## src/rtl/alarm_sequencer.sv

```systemverilog
// Arming/alarm sequencer: exit and entry delays, latched alarm, blinking LEDs
// and a seconds countdown for the 7-segment display path.
module alarm_sequencer #(
  parameter int TICKS_PER_SEC = 50,
  parameter int EXIT_S        = 30,
  parameter int ENTRY_S       = 15
) (
  input  logic       clk,
  input  logic       rst,
  input  logic       en,
  input  logic       mov,
  input  logic       pres,
  input  logic       temp_alta,
  output logic       led_en,
  output logic       led_pelig,
  output logic       disp_en,
  output logic [5:0] disp_val,
  output logic [2:0] estado
);

  localparam int PW = (TICKS_PER_SEC > 2) ? $clog2(TICKS_PER_SEC) : 1;
  localparam logic [PW-1:0] PRE_LAST = PW'(TICKS_PER_SEC - 1);
  localparam logic [PW-1:0] PRE_HALF = PW'(TICKS_PER_SEC / 2 - 1);
  localparam logic [PW-1:0] PRE_ONE  = PW'(1);

  typedef enum logic [2:0] {
    S_DISARMED = 3'b000,
    S_EXIT     = 3'b001,
    S_ARMED    = 3'b010,
    S_ENTRY    = 3'b011,
    S_ALARM    = 3'b100
  } state_t;

  // Synchronizer bit order: {temp, pres, mov, en}
  logic [3:0]    sync1_q, sync1_d;
  logic [3:0]    sync2_q, sync2_d;
  state_t        state_q, state_d;
  logic [PW-1:0] presc_q, presc_d;
  logic [5:0]    cnt_q, cnt_d;
  logic          blink_q, blink_d;
  logic          led_en_q, led_en_d;
  logic          led_pelig_q, led_pelig_d;
  logic          disp_en_q, disp_en_d;
  logic [5:0]    disp_val_q, disp_val_d;

  logic en_s, mov_s, pres_s, temp_s;
  logic sec_tick, half_tick, expiry, chg;

  assign {temp_s, pres_s, mov_s, en_s} = sync2_q;
  assign sec_tick  = (presc_q == PRE_LAST);
  assign half_tick = (presc_q == PRE_HALF) || sec_tick;
  assign expiry    = sec_tick && (cnt_q == 6'd1);

  always_comb begin
    sync1_d = {temp_alta, pres, mov, en};
    sync2_d = sync1_q;

    state_d = state_q;
    if (temp_s) begin
      state_d = S_ALARM;
    end else if (!en_s && state_q != S_ALARM) begin
      state_d = S_DISARMED;
    end else begin
      case (state_q)
        S_DISARMED: if (en_s) state_d = S_EXIT;
        S_EXIT:     if (expiry) state_d = S_ARMED;
        S_ARMED: begin
          if (pres_s)     state_d = S_ALARM;
          else if (mov_s) state_d = S_ENTRY;
        end
        S_ENTRY:    if (expiry) state_d = S_ALARM;
        S_ALARM:    if (!en_s) state_d = S_DISARMED;
        default:    state_d = S_DISARMED;
      endcase
    end

    // Any state change realigns the prescaler and blink phase to a fresh second.
    chg     = (state_d != state_q);
    presc_d = (chg || sec_tick) ? '0 : presc_q + PRE_ONE;
    blink_d = chg ? 1'b1 : (half_tick ? ~blink_q : blink_q);

    case (state_d)
      S_EXIT:  cnt_d = chg ? 6'(EXIT_S)  : (sec_tick ? cnt_q - 6'd1 : cnt_q);
      S_ENTRY: cnt_d = chg ? 6'(ENTRY_S) : (sec_tick ? cnt_q - 6'd1 : cnt_q);
      default: cnt_d = 6'd0;
    endcase

    disp_en_d   = (state_d == S_EXIT) || (state_d == S_ENTRY);
    disp_val_d  = disp_en_d ? cnt_d : 6'd0;
    led_en_d    = (state_d == S_ARMED) || (disp_en_d && blink_d);
    led_pelig_d = (state_d == S_ALARM) && blink_d;
  end

  always_ff @(posedge clk or negedge rst) begin
    if (!rst) begin
      sync1_q     <= '0;
      sync2_q     <= '0;
      state_q     <= S_DISARMED;
      presc_q     <= '0;
      cnt_q       <= '0;
      blink_q     <= 1'b0;
      led_en_q    <= 1'b0;
      led_pelig_q <= 1'b0;
      disp_en_q   <= 1'b0;
      disp_val_q  <= '0;
    end else begin
      sync1_q     <= sync1_d;
      sync2_q     <= sync2_d;
      state_q     <= state_d;
      presc_q     <= presc_d;
      cnt_q       <= cnt_d;
      blink_q     <= blink_d;
      led_en_q    <= led_en_d;
      led_pelig_q <= led_pelig_d;
      disp_en_q   <= disp_en_d;
      disp_val_q  <= disp_val_d;
    end
  end

  assign estado    = state_q;
  assign led_en    = led_en_q;
  assign led_pelig = led_pelig_q;
  assign disp_en   = disp_en_q;
  assign disp_val  = disp_val_q;

endmodule

```

## config.mk

```make
export PLATFORM = ihp-sg13g2
export DESIGN_NAME = alarm_sequencer
export DESIGN_NICKNAME = d
export VERILOG_FILES = /design/src/rtl/alarm_sequencer.sv
export SDC_FILE = /design/constraint.sdc
export NUM_CORES = 1
export LEC_CHECK = 0
export ABC_AREA = 1
export BUFFER_PORTS_ARGS = -buffer_cell sg13g2_buf_2
export CAP_MARGIN = 20
export CORE_AREA = 25 25 122 125
export CTS_BUF_LIST = sg13g2_buf_2
export DETAILED_ROUTE_END_ITERATION = 6
export DIE_AREA = 0 0 147 150
export GPL_TIMING_DRIVEN = 0
export SLEW_MARGIN = 5
export SYNTH_ARGS = -nofsm -noshare
export SYNTH_HDL_FRONTEND = slang
export SYNTH_SLANG_ARGS = --single-unit
```

## constraint.sdc

```tcl
create_clock -name clk -period 1.65 [get_ports clk]
set_input_delay 0.33 -clock clk [delete_from_list [all_inputs] [get_ports clk]]
set_output_delay 0.33 -clock clk [all_outputs]
set_load 0.02 [all_outputs]
```

* After elaboration in Yosys (flattened, before gate mapping) *
Index checks and enable logic that the tools add are counted.

storage, ports and cells
  output and inout bits = 12
  flip-flop bits (word level) = 33
  bits in latches = 0
  ROM bits = 0
  memories kept = 0
  input port bits = 6
  bits in writable memories = 0
  logic and storage cells = 53

cells by class
  divide/modulo/power cells = 0
  shifts and indexed selects = 0
  bitwise logic cells = 1
  equal/unequal tests = 13
  multiply operators = 0
  order comparisons = 0
  multiplexer cells = 17
  reductions and logical operators = 10
  $add $sub $neg = 2

operators with widths
  kind                   count
  $mux W6                5
  $mux W3                8
  $pmux W3 S5            1
  $eq A3 B2 Y1 const B   4
  $pmux W6 S2            1
  $add A6 B1 Y6 const B  1
  $eq A3 B1 Y1 const B   2
  $eq A3 B3 Y1 const B   2
  $eq A6 B1 Y1 const B   1
  $eq A6 B5 Y1 const B   1
  $eq A6 B6 Y1 const B   1
  $sub A6 B1 Y6 const B  1
  $logic_and A1 B1 Y1    4
  $logic_or A1 B1 Y1     4
  $logic_not A3 Y1       1
  $ne A3 B3 Y1           1
  $ne A3 B3 Y1 const B   1
  $mux W1                2
  $logic_not A1 Y1       1
  $not A1 Y1             1

* Depth between registers and ports, before layout *
Gate-level depths: netlist (run 1).

  depth in word-level cells = 10
  depth in mapped cells = 16
  mapped depth without buffers = 15

* Worst setup path after synthesis (run 1) *
Ideal clock, no wire load.

  path kind = register -> register
  from = reg state_q[1], in the netlist estado[1]
  to = reg disp_val_q[4], in the netlist disp_val[4]
  path buffers = 0
  required time = 1.530 ns
  setup time = 0.120 ns
  path slack = 0.344 ns
  data arrival time = 1.186 ns
  stages on the path, launching flop included = 14
  cells stage by stage = dfrbpq_1 > inv_1 > nor2_1 > nand3_1 > nor2b_1 > nor2_1 > nand2_2 > nand3_1 > nand2_1 > nor2b_2 > nand2_2 > nand2_2 > nand2_1 > nor2b_1

on the way
  longest elaborated chain between the ends = 9
  elaborated cells between the ends (all ways) = 24

ends and longest elaborated chain
  what                        line    source
  start: declaration          37      state_t state_q, state_d;
  start signal: assignment    109     state_q <= state_d;
  $mux W3                     69      else if (mov_s) state_d = S_ENTRY;
  $mux W3                     68      if (pres_s) state_d = S_ALARM;
  $pmux W3 S5                 64      case (state_q)
  $mux W3                     61      end else if (!en_s && state_q != S_ALARM) begin
  $mux W3                     59      if (temp_s) begin
  $ne A3 B3 Y1                78      chg = (state_d != state_q);
  $mux W6 (on tied branches)  84, 83
  $pmux W6 S2 *               82      case (state_d)
  net cnt_d[4]                39      logic [5:0] cnt_q, cnt_d;
  $mux W6 *                   89      disp_val_d = disp_en_d ? cnt_d : 6'd0;
  end signal: assignment      116     disp_val_q <= disp_val_d;
  end: declaration            44      logic [5:0] disp_val_q, disp_val_d;

The timed path passes the listed nets; every way through them passes the cells marked *.

* Final worst setup path (run 1) *
  from = reg presc_q[5]
  to = reg disp_val_q[4], in the netlist disp_val[4]

on the way
  longest elaborated chain between the ends = 10
  elaborated cells between the ends (all ways) = 16

ends and longest elaborated chain
  what                        line    source
  start: declaration          38      logic [PW-1:0] presc_q, presc_d;
  start signal: assignment    110     presc_q <= presc_d;
  $eq A6 B6 Y1 *              50      assign sec_tick = (presc_q == PRE_LAST);
  $logic_and A1 B1 Y1         52      assign expiry = sec_tick && (cnt_q == 6'd1);
  $mux W3 (on tied branches)  71, 66
  $pmux W3 S5                 64
  $mux W3                     61
  $mux W3                     59
  $ne A3 B3 Y1                78
  $mux W6 (on tied branches)  84, 83
  $pmux W6 S2 *               82
  net cnt_d[4]                39
  $mux W6 *                   89

Marked as above.

==> Implementation_results.wiki, run 1 <==
{| class="wikitable"
! Metric !! Value
|-
| Standard-cell rows || 26
|-
| Worst path required time || about 1700 ps
|-
| Post-route total power || between 1 and 1.5 mW
|-
| Largest cells by area after synthesis || dfrbpq_1 56%, nand2_1 6.1%, nor2_1 5.4%
|-
| Number of library cell types mapped by synthesis || 23
|-
| Run status || completed
|-
| Type of destination of the critical path || flop
|-
| Max-capacitance violation count || 0
|-
| Power per unit of standard cell area || 460 mW/mm²
|-
| Syn nets || 146
|-
| Floorplan die height || roughly 150 µm
|-
| Headroom to the max-slew limit || around nine tenths
|-
| Antenna Nets Post-Route || 0
|-
| Remaining routing DRC violations || 0
|-
| Average size of a mapped cell || about 16 µm²
|-
| Number of max-fanout violations in the final report || 0
|-
| Post-placement cell area || ~0.0025 mm²
|-
| Placeable core region || 0.00948 mm²
|-
| Gp weighted congestion || ~0.47
|-
| Peak fanout along the critical path || 8
|-
| Wire length of the first global-routing pass || about 5700 µm
|-
| Antenna cell count || 0
|-
| Clock-pin slew of the registers on the worst-case setup and hold paths || roughly 80 ps
|-
| Final design area excluding fillers || 0.00261 mm²
|-
| Final-report setup violation count || 0
|-
| Startpoint Class || flop
|-
| Critical path type || reg -> reg
|-
| H-tree levels || 2
|-
| Fin Clk Skew || between 7 and 8 ps
|-
| Number of filler instances in the final layout || 657
|-
| Total count of hold-check failures in the final report || 0
|-
| Tapcell Cnt || 0
|-
| Total number of vias || ~950
|-
| Largest net degree at the start of global routing || 9
|-
| Die Width || between 100 and 150 µm
|-
| Metal3 Use GR || between 3 and 4%
|-
| Metal4 usage || less than 1%
|-
| Fin Hold WS || 193 ps
|-
| Detailed placer's ending HPWL || 2880 µm
|-
| Final period demand of the worst path || between 1500 and 2000 ps
|-
| Post-detailed-routing wire length || ~3700 µm
|-
| Count of buffers from port buffering || 17
|-
| Vias per std cell || between 5 and 6
|-
| Sequential fraction of the synthesis area || between 50 and 60%
|-
| Number of buffers added to fix hold violations after cts || 0
|-
| YS warnings || 1
|-
| Overall Global Routing Usage || between 2 and 2.5%
|-
| Worst slew pin tran || around 220 ps
|-
| Starting DRT DRC Count || 43
|-
| Final core utilization || roughly 28%
|-
| Clock insertion delay at the later pin of the skew report || roughly 210 ps
|-
| CTS Buf Count || 5
|-
| Buffers from clock root to sink, at most || 2
|-
| Share of final-layout standard cells stronger than drive strength 1 || 28.3%
|-
| Number of sinks handled by clock tree synthesis || 26
|-
| Worst ir drop on vdd || approximately 4.5 mV
|-
| Number of antenna violations at the first check in global routing || 0
|-
| Floorplan die area || roughly 0.022 mm²
|-
| Final worst path period share || 91.6%
|-
| Cell area after technology mapping || 0.00228 mm²
|-
| WL per Instance || roughly 22 µm
|-
| Highest attainable clock frequency || about 660 MHz
|-
| Metal2 Usage GRT || roughly 6.4%
|-
| First-pass detailed-route iteration total || 4
|-
| Area overhead of the layout relative to synthesis || 14.8%
|-
| Number of pins with negative max-slew slack in the final report || 0
|-
| Clock tree from TritonCTS || done
|-
| Fin nets || approximately 180
|-
| Remaining global-route overflow || 0
|-
| FF+latch count, synth || 26
|-
| Area share of the leading cell type in the synthesized netlist || between 50% and 60%
|-
| I/O pin cnt || 18
|-
| Cell accounting for the most synthesized area || dfrbpq_1
|-
| Class of the most critical hold timing path || reg -> reg
|-
| Number of standard cells after synthesis || 140
|-
| Lkg Pwr || ~440 nW
|-
| Via count of the first global-routing pass || between 900 and 1k
|-
| Slack of the critical path || about 140 ps
|-
| Layer carrying the most global-route usage || Metal2
|-
| Root buffer cell || buf_2
|-
| Worst slack at placement || -9.98 ps
|-
| Starting Density || a little under a quarter
|-
| Arrival time at the worst endpoint || 1600 ps
|}
-- per-stage QoR --
stage,TNS (ps),cells
finish,0,173
global route,-2.26,173
CTS,0,170
detailed placement,-17.0,162
global placement,0,157
floorplan,0,140
-- cell families (layout without fill, tap and decap cells) --
group	Yosys count	after routing	share of synthesized area [%]
simple gates	74	74	28.2
buf+inv	22	55	6.62
compound gates	11	11	4.70
xor+xnor	7	7	4.47
flops	26	26	56.0
-- cell type report --
type | instances | area [µm²] | share of cell area, %
flip-flops and latches | 26 | 1280 | 49.2
multi-input cells | 92 | 876 | 33.6
inverters | 20 | 120 | 4.59
plain buffers | 2 | 30.8 | 1.18
clock buffers | 5 | 45.4 | 1.74
repair buffers | 26 | 243 | 9.31
clock inverters | 2 | 10.9 | 0.417
-- path summary, 6_finish.rpt --
kind	startpoint	to	slack, ps	cells after the start
worst max-delay path	presc_q[5]	disp_val[4]	140	18
worst min-delay path	sync1_q[2]	sync2_q[2]	190	0
worst max register to register	presc_q[5]	disp_val[4]	140	18
worst min register to register	sync1_q[2]	sync2_q[2]	190	0
max in group asynchronous	rst	presc_q[1]	630	4
min in group asynchronous	rst	presc_q[4]	470	2
-- synthesized netlist by cell type --
| master | count |
|---|---|
| nor2b_1 | 3 |
| xnor2_1 | 3 |
| a21oi_2 | 1 |
| dfrbpq_1 | 26 |
| nand2_2 | 9 |
| nor3_1 | 5 |
| xor2_1 | 4 |
| nand2b_1 | 1 |
| nand2_1 | 19 |
| inv_1 | 18 |
| nor4_1 | 4 |
| nor2_2 | 1 |
| and2_1 | 2 |
| nor2_1 | 17 |
| nand3b_1 | 1 |
| o21ai_1 | 4 |
| a22oi_1 | 1 |
| buf_8 | 1 |
| a21oi_1 | 5 |
| buf_1 | 1 |
| nor2b_2 | 2 |
| inv_4 | 2 |
| nand3_1 | 10 |
-- power by group --
| group | total [mW] | switching, mW | internal, mW |
|---|---|---|---|
| registers | 0.891 | 0.0166 | 0.875 |
| clock network | 0.191 | 0.126 | 0.0646 |
| logic | 0.119 | 0.0707 | 0.0483 |
-- placed cells by master, fill, tap and decap left out, drive strengths merged --
cell,count
nand2b,1
a21oi,6
buf,33
nor3,5
dfrbpq,26
nand2,28
nand3,10
xor2,4
nor2b,5
nor2,18
inv,22
o21ai,4
a22oi,1
and2,2
nand3b,1
xnor2,3
nor4,4
-- worst max-delay path, stage by stage, from the launching register on --
cell and delay [ps]:
dfrbpq_2 220, nand2_2 50, inv_1 30, nand2_1 50
nor2b_2 60, buf_8 80, buf_4 110, nand2_2 80
buf_1 90, nand2_1 40, nand3_1 70, nand3_1 50
nand2_1 60, nor2b_2 100, nand2_2 80, buf_8 100
nand2_2 30, nand2_1 50, nor2b_1 60
-- repair_timing --
item | CTS | global route
setup endpoints to repair | 7 | 14
setup buffers | 1 | 3
resized for setup | 1 | 10
hold endpoints to repair | 0 | 0
-- state kept, by name (all words and copies together) (netlist names) --
signal / flops
cnt_q: 1
disp_val: 5
sync2_q: 4
presc_q: 6
estado: 3
blink_q: 1
led_en: 1
sync1_q: 4
led_pelig: 1
-- layer usage --
layer | routed length (µm) | part of all wire (%) | up-vias
Metal2 | 2030 | 54 | 394
Metal1 | - | - | 530
Metal5 | 0 | 0 | -
Metal4 | 121 | 3.3 | 0
Metal3 | 1570 | 42 | 21
Power figures use the tool's default switching activity.
==> inputs of run 2 (changes only) <==
--- a/config.mk
+++ b/config.mk
@@ -6,12 +6,13 @@
 export NUM_CORES = 1
 export LEC_CHECK = 0
 export ABC_AREA = 1
-export BUFFER_PORTS_ARGS = -buffer_cell sg13g2_buf_2
+export ABC_CLOCK_PERIOD_IN_PS = 1650
 export CAP_MARGIN = 20
-export CORE_AREA = 25 25 122 125
+export CORE_AREA = 25 25 98 101
 export CTS_BUF_LIST = sg13g2_buf_2
 export DETAILED_ROUTE_END_ITERATION = 6
-export DIE_AREA = 0 0 147 150
+export DIE_AREA = 0 0 123 126
+export DONT_BUFFER_PORTS = 1
 export GPL_TIMING_DRIVEN = 0
 export SLEW_MARGIN = 5
 export SYNTH_ARGS = -nofsm -noshare
==> Implementation_results.wiki, run 2 (same netlist as run 1, synthesis figures left out) <==
{| class="wikitable"
! Metric !! Value
|-
| Peak fanout along the critical path || 8 (unchanged)
|-
| Clock insertion delay at the later pin of the skew report || 210 ps (about the same)
|-
| Highest attainable clock frequency || 659 MHz (-0.40%)
|-
| Final period demand of the worst path || 1520 ps (+6.11 ps)
|-
| Gp weighted congestion || 0.462 (-0.69%)
|-
| Die Width || 123 µm (-16%)
|-
| Remaining routing DRC violations || 0 (unchanged)
|-
| First-pass detailed-route iteration total || 4 (unchanged)
|-
| Slowest Stage Delay on Critical Path || 220 ps (about the same)
|-
| Total count of hold-check failures in the final report || 0 (unchanged)
|-
| Post-placement cell area || 0.00228 mm² (-7.4%)
|-
| Slack of the worst reg-to-reg path || 130 ps (about the same)
|-
| Metal4 WL post-DR || 192 µm (+59%)
|-
| Max-capacitance violation count || 0 (unchanged)
|-
| Antenna cell count || 0 (unchanged)
|-
| Placeable core region || 0.00521 mm² (-45%)
|-
| Remaining global-route overflow || 0 (unchanged)
|-
| Number of antenna violations at the first check in global routing || 0 (unchanged)
|-
| Cell type with the highest occurrence count on the critical path || nand2_2
|-
| Worst ir drop on vdd || 3.62 mV (-19%)
|-
| Arrival time at the worst endpoint || 1600 ps (about the same)
|-
| Fin Clk Skew || 10.1 ps (+2.08 ps)
|-
| Number of max-fanout violations in the final report || 0 (unchanged)
|-
| Number of pins with negative max-slew slack in the final report || 0 (unchanged)
|-
| Clock-pin slew of the registers on the worst-case setup and hold paths || 80 ps (about the same)
|-
| Antenna Nets Post-Route || 0 (unchanged)
|-
| Cell family with the largest share of critical-path delay || simple AND/OR/NAND/NOR gates
|-
| Final-report setup violation count || 0 (unchanged)
|-
| Via count of the first global-routing pass || 898 (-5.9%)
|-
| Critical path buffer and inverter count || 5 (unchanged)
|-
| Detailed placer's ending HPWL || 2560 µm (-11%)
|-
| DRT Metal2 WL || 1870 µm (-8.0%)
|-
| Startpoint Class || flop
|-
| Worst path required time || 1730 ps (about the same)
|-
| Wire length of the first global-routing pass || 5620 µm (-1.7%)
|-
| Critical path type || reg -> reg
|-
| Most common library cell in the layout ignoring fill and taps || inv_1
|-
| Share of final-layout standard cells stronger than drive strength 1 || 22.2% (-6.2 points)
|-
| Floorplan die height || 126 µm (-16%)
|-
| Worst slew pin tran || 179 ps (-43.2 ps)
|-
| Fin nets || 164 (-8.4%)
|-
| Commonest cells after routing, fill and taps aside || 20 x inv_1, 18 x nand2_1, 17 x nor2_1, 17 x dfrbpq_1
|-
| Count of buffers from port buffering || 0 (-17)
|-
| Fin Setup TNS || 0 ps (unchanged)
|-
| Register containing the most flip-flops in the final layout || presc_q
|-
| Vias per std cell || 5.92 (+8.3%)
|-
| Largest net degree at the start of global routing || 27 (+18)
|-
| CTS Buf Count || 5 (unchanged)
|-
| Largest register FFs || 6 (unchanged)
|-
| Number of stages on the worst setup path || 16 (-2)
|-
| Root buffer cell || buf_2
|-
| Lkg Pwr || 182 nW (-58%)
|-
| Power per unit of standard cell area || 483 mW/mm² (+4.9%)
|-
| Final worst path period share || 91.9% (+0.37 points)
|-
| Run status || completed
|-
| Standard-cell rows || 19 (-27%)
|-
| Worst reg2reg path endpoint || presc_q[0]
|-
| Capture point of the worst path || presc_q[0]
|-
| Tapcell Cnt || 0 (unchanged)
|-
| I/O pin cnt || 18 (unchanged)
|-
| Number of sinks handled by clock tree synthesis || 26 (unchanged)
|-
| Total Metal3 wirelength after detailed routing || 1580 µm (+0.57%)
|-
| Type of destination of the critical path || flop
|-
| Cell-by-cell trace of the critical path || inv_4, nor2_2, nor2b_2, buf_8, buf_4, nand2_2, nand2_2, nand2_2, nand2_2, nand2_2, nand2_1, nor2b_2, nand2_2, buf_2, buf_1, nor2_1
|-
| Starting DRT DRC Count || 68 (+58%)
|-
| Overall Global Routing Usage || 3.28% (+0.81 points)
|-
| Post-detailed-routing wire length || 3640 µm (-2.2%)
|-
| Area overhead of the layout relative to synthesis || 8.05%
|-
| Final design area excluding fillers || 0.00246 mm² (-5.8%)
|-
| Buffers from clock root to sink, at most || 2 (unchanged)
|-
| Slowest stage cell on the critical path || dfrbpq_2
|-
| WL per Instance || 23.0 µm (+7.1%)
|-
| Clock tree from TritonCTS || done
|-
| Launch point of the critical path || presc_q[4]
|-
| Total number of vias || 935 (-1.1%)
|-
| R2r startpoint || presc_q[4]
|-
| Starting Density || 43.7% (+20 points)
|-
| Headroom to the max-slew limit || 92.9% (+1.7 points)
|-
| Floorplan die area || 0.0155 mm² (-30%)
|-
| Class of the most critical hold timing path || in -> reg
|-
| Reg2Reg Depth || 16 (-2)
|-
| H-tree levels || 2 (unchanged)
|}
## run 2: cell types whose count changed in the layout (fill, tap and decap cells not counted), sizes merged
| cell | change |
|---|---|
| buf | -15 |
## run 2: layout make-up
class | count | area, µm²
clock buffer | 5 | 45.4
clock inverter | 2 | 10.9
buffer | 2 | 30.8
inverter | 20 | 120
sequential | 26 | 1290
multi-input combinational | 92 | 865
fill | 313 | 2750
timing repair buffer | 11 | 96.2
## run 2: worst min-delay path by stage
stage	endpoint	startpoint	slack, ps	depth (start not counted)
floorplan	sync2_q[0]	sync1_q[0]	180	0
global placement	sync2_q[0]	sync1_q[0]	180	0
detailed placement	sync2_q[3]	sync1_q[3]	180	0
CTS	sync1_q[1]	mov	140	0
global route	sync1_q[0]	en	120	0
finish	sync1_q[1]	mov	150	0
## run 2: worst register-to-register path: stages, from the launching register on
cell and delay (ps):
dfrbpq_2 220, inv_4 30, nor2_2 60, nor2b_2 130, buf_8 80, buf_4 110
nand2_2 80, nand2_2 50, nand2_2 70, nand2_2 50, nand2_2 40, nand2_1 40
nor2b_2 130, nand2_2 60, buf_2 110, buf_1 80, nor2_1 60
## run 2: routing by layer
metal	global-route usage [%]	share of wire, %
Metal3	5.21	43
Metal2	8.31	51
Metal4	0	5.3
Metal5	0	0
## run 2: through the flow
stage               utilization [%]  power (mW)  cells  hold WS, ps  setup WS (ps)
floorplan                         -       0.971    140          184            344
global placement               43.7       0.989    140          184           87.0
detailed placement             43.8       0.991    141          184           7.35
CTS                            45.6        1.18    151          136           44.2
global route                   47.2        1.23    158          117          -10.3
finish                         47.2        1.19    158          148            133
## run 2: what timing repair did
| item | 4_1_cts | 5_1_grt |
|---|---|---|
| hold buffers | 0 | 0 |
| setup endpoints to repair | 6 | 13 |
| setup buffers | 3 | 7 |
| gates resized for setup | 1 | 12 |
| gates cloned | 0 | 0 |
| pin swaps | 0 | 3 |
## run 2: power by group
part / switching [mW] / internal, mW / total (mW)
Clock: 0.127 / 0.0647 / 0.192
Combinational: 0.0512 / 0.0385 / 0.0898
Sequential: 0.0287 / 0.876 / 0.905
Total: 0.207 / 0.979 / 1.19
==> inputs of run 3 (changes only) <==
--- a/config.mk
+++ b/config.mk
@@ -14,6 +14,7 @@
 export DIE_AREA = 0 0 123 126
 export DONT_BUFFER_PORTS = 1
 export GPL_TIMING_DRIVEN = 0
+export REMOVE_ABC_BUFFERS = 1
 export SLEW_MARGIN = 5
 export SYNTH_ARGS = -nofsm -noshare
 export SYNTH_HDL_FRONTEND = slang
==> Implementation_results.wiki, run 3 (same netlist as run 1, synthesis figures left out) <==
{| class="wikitable"
! Metric !! Value
|-
| Run status || completed
|-
| Post-route total power || 1.18 mW (-0.83%)
|-
| Register area || 0.00129 mm² (-0.28%)
|-
| Number of buffers added to fix hold violations after cts || 0 (unchanged)
|-
| Post-placement cell area || 0.00225 mm² (-1.4%)
|-
| Antenna cell count || 0 (unchanged)
|-
| Cell family with the largest share of critical-path delay || simple AND/OR/NAND/NOR gates
|-
| Total count of hold-check failures in the final report || 0 (unchanged)
|-
| Headroom to the max-slew limit || 92.9% (about the same)
|-
| Most common library cell in the layout ignoring fill and taps || inv_1
|-
| Area of the multi-input gates || 851 µm² (-1.7%)
|-
| Critical path buffer and inverter count || 3 (-2)
|-
| Via count of the first global-routing pass || 860 (-4.2%)
|-
| Type of destination of the critical path || flop
|-
| Vias per std cell || 5.78 (-2.4%)
|-
| Remaining routing DRC violations || 0 (unchanged)
|-
| Final worst path period share || 92.3% (+0.35 points)
|-
| Class of the most critical hold timing path || in -> reg
|-
| Post-detailed-routing wire length || 3410 µm (-6.2%)
|-
| CTS Buf Count || 5 (unchanged)
|-
| Die Width || 123 µm (unchanged)
|-
| Power per unit of standard cell area || 499 mW/mm² (+3.4%)
|-
| Commonest cells after routing, fill and taps aside || 20 x inv_1, 19 x nand2_1, 19 x dfrbpq_1
|-
| Fin Clk Skew || 10.3 ps (+0.213 ps)
|-
| Worst path required time || 1740 ps (about the same)
|-
| First-pass detailed-route iteration total || 4 (unchanged)
|-
| Largest net degree at the start of global routing || 27 (unchanged)
|-
| Total Metal3 wirelength after detailed routing || 1440 µm (-9.2%)
|-
| Wire length of the first global-routing pass || 5510 µm (-1.9%)
|-
| Final standard cell count with taps included and fillers excluded || 149 (-5.7%)
|-
| Critical path type || reg -> reg
|-
| Final-report setup violation count || 0 (unchanged)
|-
| Fin nets || 155 (-5.5%)
|-
| Clock insertion delay at the later pin of the skew report || 210 ps (about the same)
|-
| Worst slew pin tran || 177 ps (-2.22 ps)
|-
| Slack of the critical path || 127 ps (-5.77 ps)
|-
| Top Metal Used || Metal4
|-
| Cell-by-cell trace of the critical path || inv_4, nor2_2, nor2b_2, buf_4, nand2_2, nand2_2, nand2_2, nand2_2, nand2_2, nand2_1, nor2b_2, nand2_2, buf_1, nand2_2, nand2_1, nor2b_1
|-
| Number of antenna violations at the first check in global routing || 0 (unchanged)
|-
| Starting Density || 43.7% (unchanged)
|-
| Number of max-fanout violations in the final report || 0 (unchanged)
|-
| Final core utilization || 45.3% (-2.0 points)
|-
| Peak fanout along the critical path || 8 (unchanged)
|-
| Worst slack at placement || 5.04 ps (-2.31 ps)
|-
| Slowest stage cell on the critical path || dfrbpq_1
|-
| Register containing the most flip-flops in the final layout || presc_q
|-
| Total number of vias || 861 (-7.9%)
|-
| Number of pins with negative max-slew slack in the final report || 0 (unchanged)
|-
| Tapcell Cnt || 0 (unchanged)
|-
| Max-capacitance violation count || 0 (unchanged)
|-
| Count of buffers from port buffering || 0 (unchanged)
|-
| Arrival time at the worst endpoint || 1610 ps (about the same)
|-
| Gp weighted congestion || 0.467 (+1.1%)
|-
| Worst ir drop on vdd || 4.35 mV (+20%)
|-
| Detailed placer's ending HPWL || 2570 µm (+0.50%)
|-
| Clock-pin slew of the registers on the worst-case setup and hold paths || 80 ps (about the same)
|-
| Final design area excluding fillers || 0.00236 mm² (-4.1%)
|-
| WL per Instance || 22.9 µm (-0.54%)
|-
| Largest register FFs || 6 (unchanged)
|-
| H-tree levels || 2 (unchanged)
|-
| Share of final-layout standard cells stronger than drive strength 1 || 19.5% (-2.7 points)
|-
| Startpoint Class || flop
|-
| Number of sinks handled by clock tree synthesis || 26 (unchanged)
|-
| Cell total after placement || 139 (-1.4%)
|-
| Overall Global Routing Usage || 3.23% (-0.052 points)
|-
| Remaining global-route overflow || 0 (unchanged)
|-
| Cell type with the highest occurrence count on the critical path || nand2_2
|-
| Highest attainable clock frequency || 657 MHz (-0.38%)
|-
| Root buffer cell || buf_2
|-
| Clock tree from TritonCTS || done
|-
| Area overhead of the layout relative to synthesis || 3.59%
|-
| Standard-cell rows || 19 (unchanged)
|-
| Floorplan die height || 126 µm (unchanged)
|-
| Number of filler instances in the final layout || 317 (+1.3%)
|-
| Fin Hold WS || 152 ps (+3.34 ps)
|-
| Metal4 WL post-DR || 35 µm (-82%)
|-
| Final period demand of the worst path || 1520 ps (+5.77 ps)
|-
| Antenna Nets Post-Route || 0 (unchanged)
|-
| I/O pin cnt || 18 (unchanged)
|-
| Slowest Stage Delay on Critical Path || 230 ps (about the same)
|-
| Buffers from clock root to sink, at most || 2 (unchanged)
|-
| Starting DRT DRC Count || 53 (-22%)
|-
| DRT Metal2 WL || 1940 µm (+4.1%)
|-
| Lkg Pwr || 187 nW (+2.8%)
|-
| Placeable core region || 0.00521 mm² (unchanged)
|-
| Fin Setup TNS || 0 ps (unchanged)
|-
| Floorplan die area || 0.0155 mm² (unchanged)
|}
==> run 3: final cells by class <==
class                           instances  area share, %
Sequential cell                        26           54.6
Timing Repair Buffer                    4           1.85
Multi-Input combinational cell         92           36.1
Clock inverter                          2          0.462
Clock buffer                            5           1.92
Inverter                               20           5.08
==> run 3: where the power goes <==
part / internal [mW] / switching (mW) / total [mW]
Clock: 0.0647 / 0.129 / 0.194
Combinational: 0.0322 / 0.0464 / 0.0786
Sequential: 0.876 / 0.0287 / 0.904
Total: 0.973 / 0.204 / 1.18
==> run 3: what timing repair did <==
action,4_1_cts,5_1_grt
endpoints found under the hold margin,0,0
gates resized for setup,1,8
setup endpoints to repair,6,13
setup buffers,0,3
==> run 3: final timing paths <==
path / to / startpoint / cells after the start / slack [ps]
max: disp_val[4] / presc_q[4] / 16 / 130
min: sync1_q[2] / pres / 0 / 150
max in group asynchronous: sync2_q[3] / rst / 0 / 1410
max reg2reg: disp_val[4] / presc_q[4] / 16 / 130
min reg2reg: sync2_q[1] / sync1_q[1] / 0 / 200
min in group asynchronous: cnt_q[5] / rst / 0 / 210
==> run 3: metal layers <==
layer,GRT usage (%),vias to the layer above
Metal1,-,481
Metal2,8.37,370
Metal3,4.98,10
Metal4,0,0
Metal5,0,-
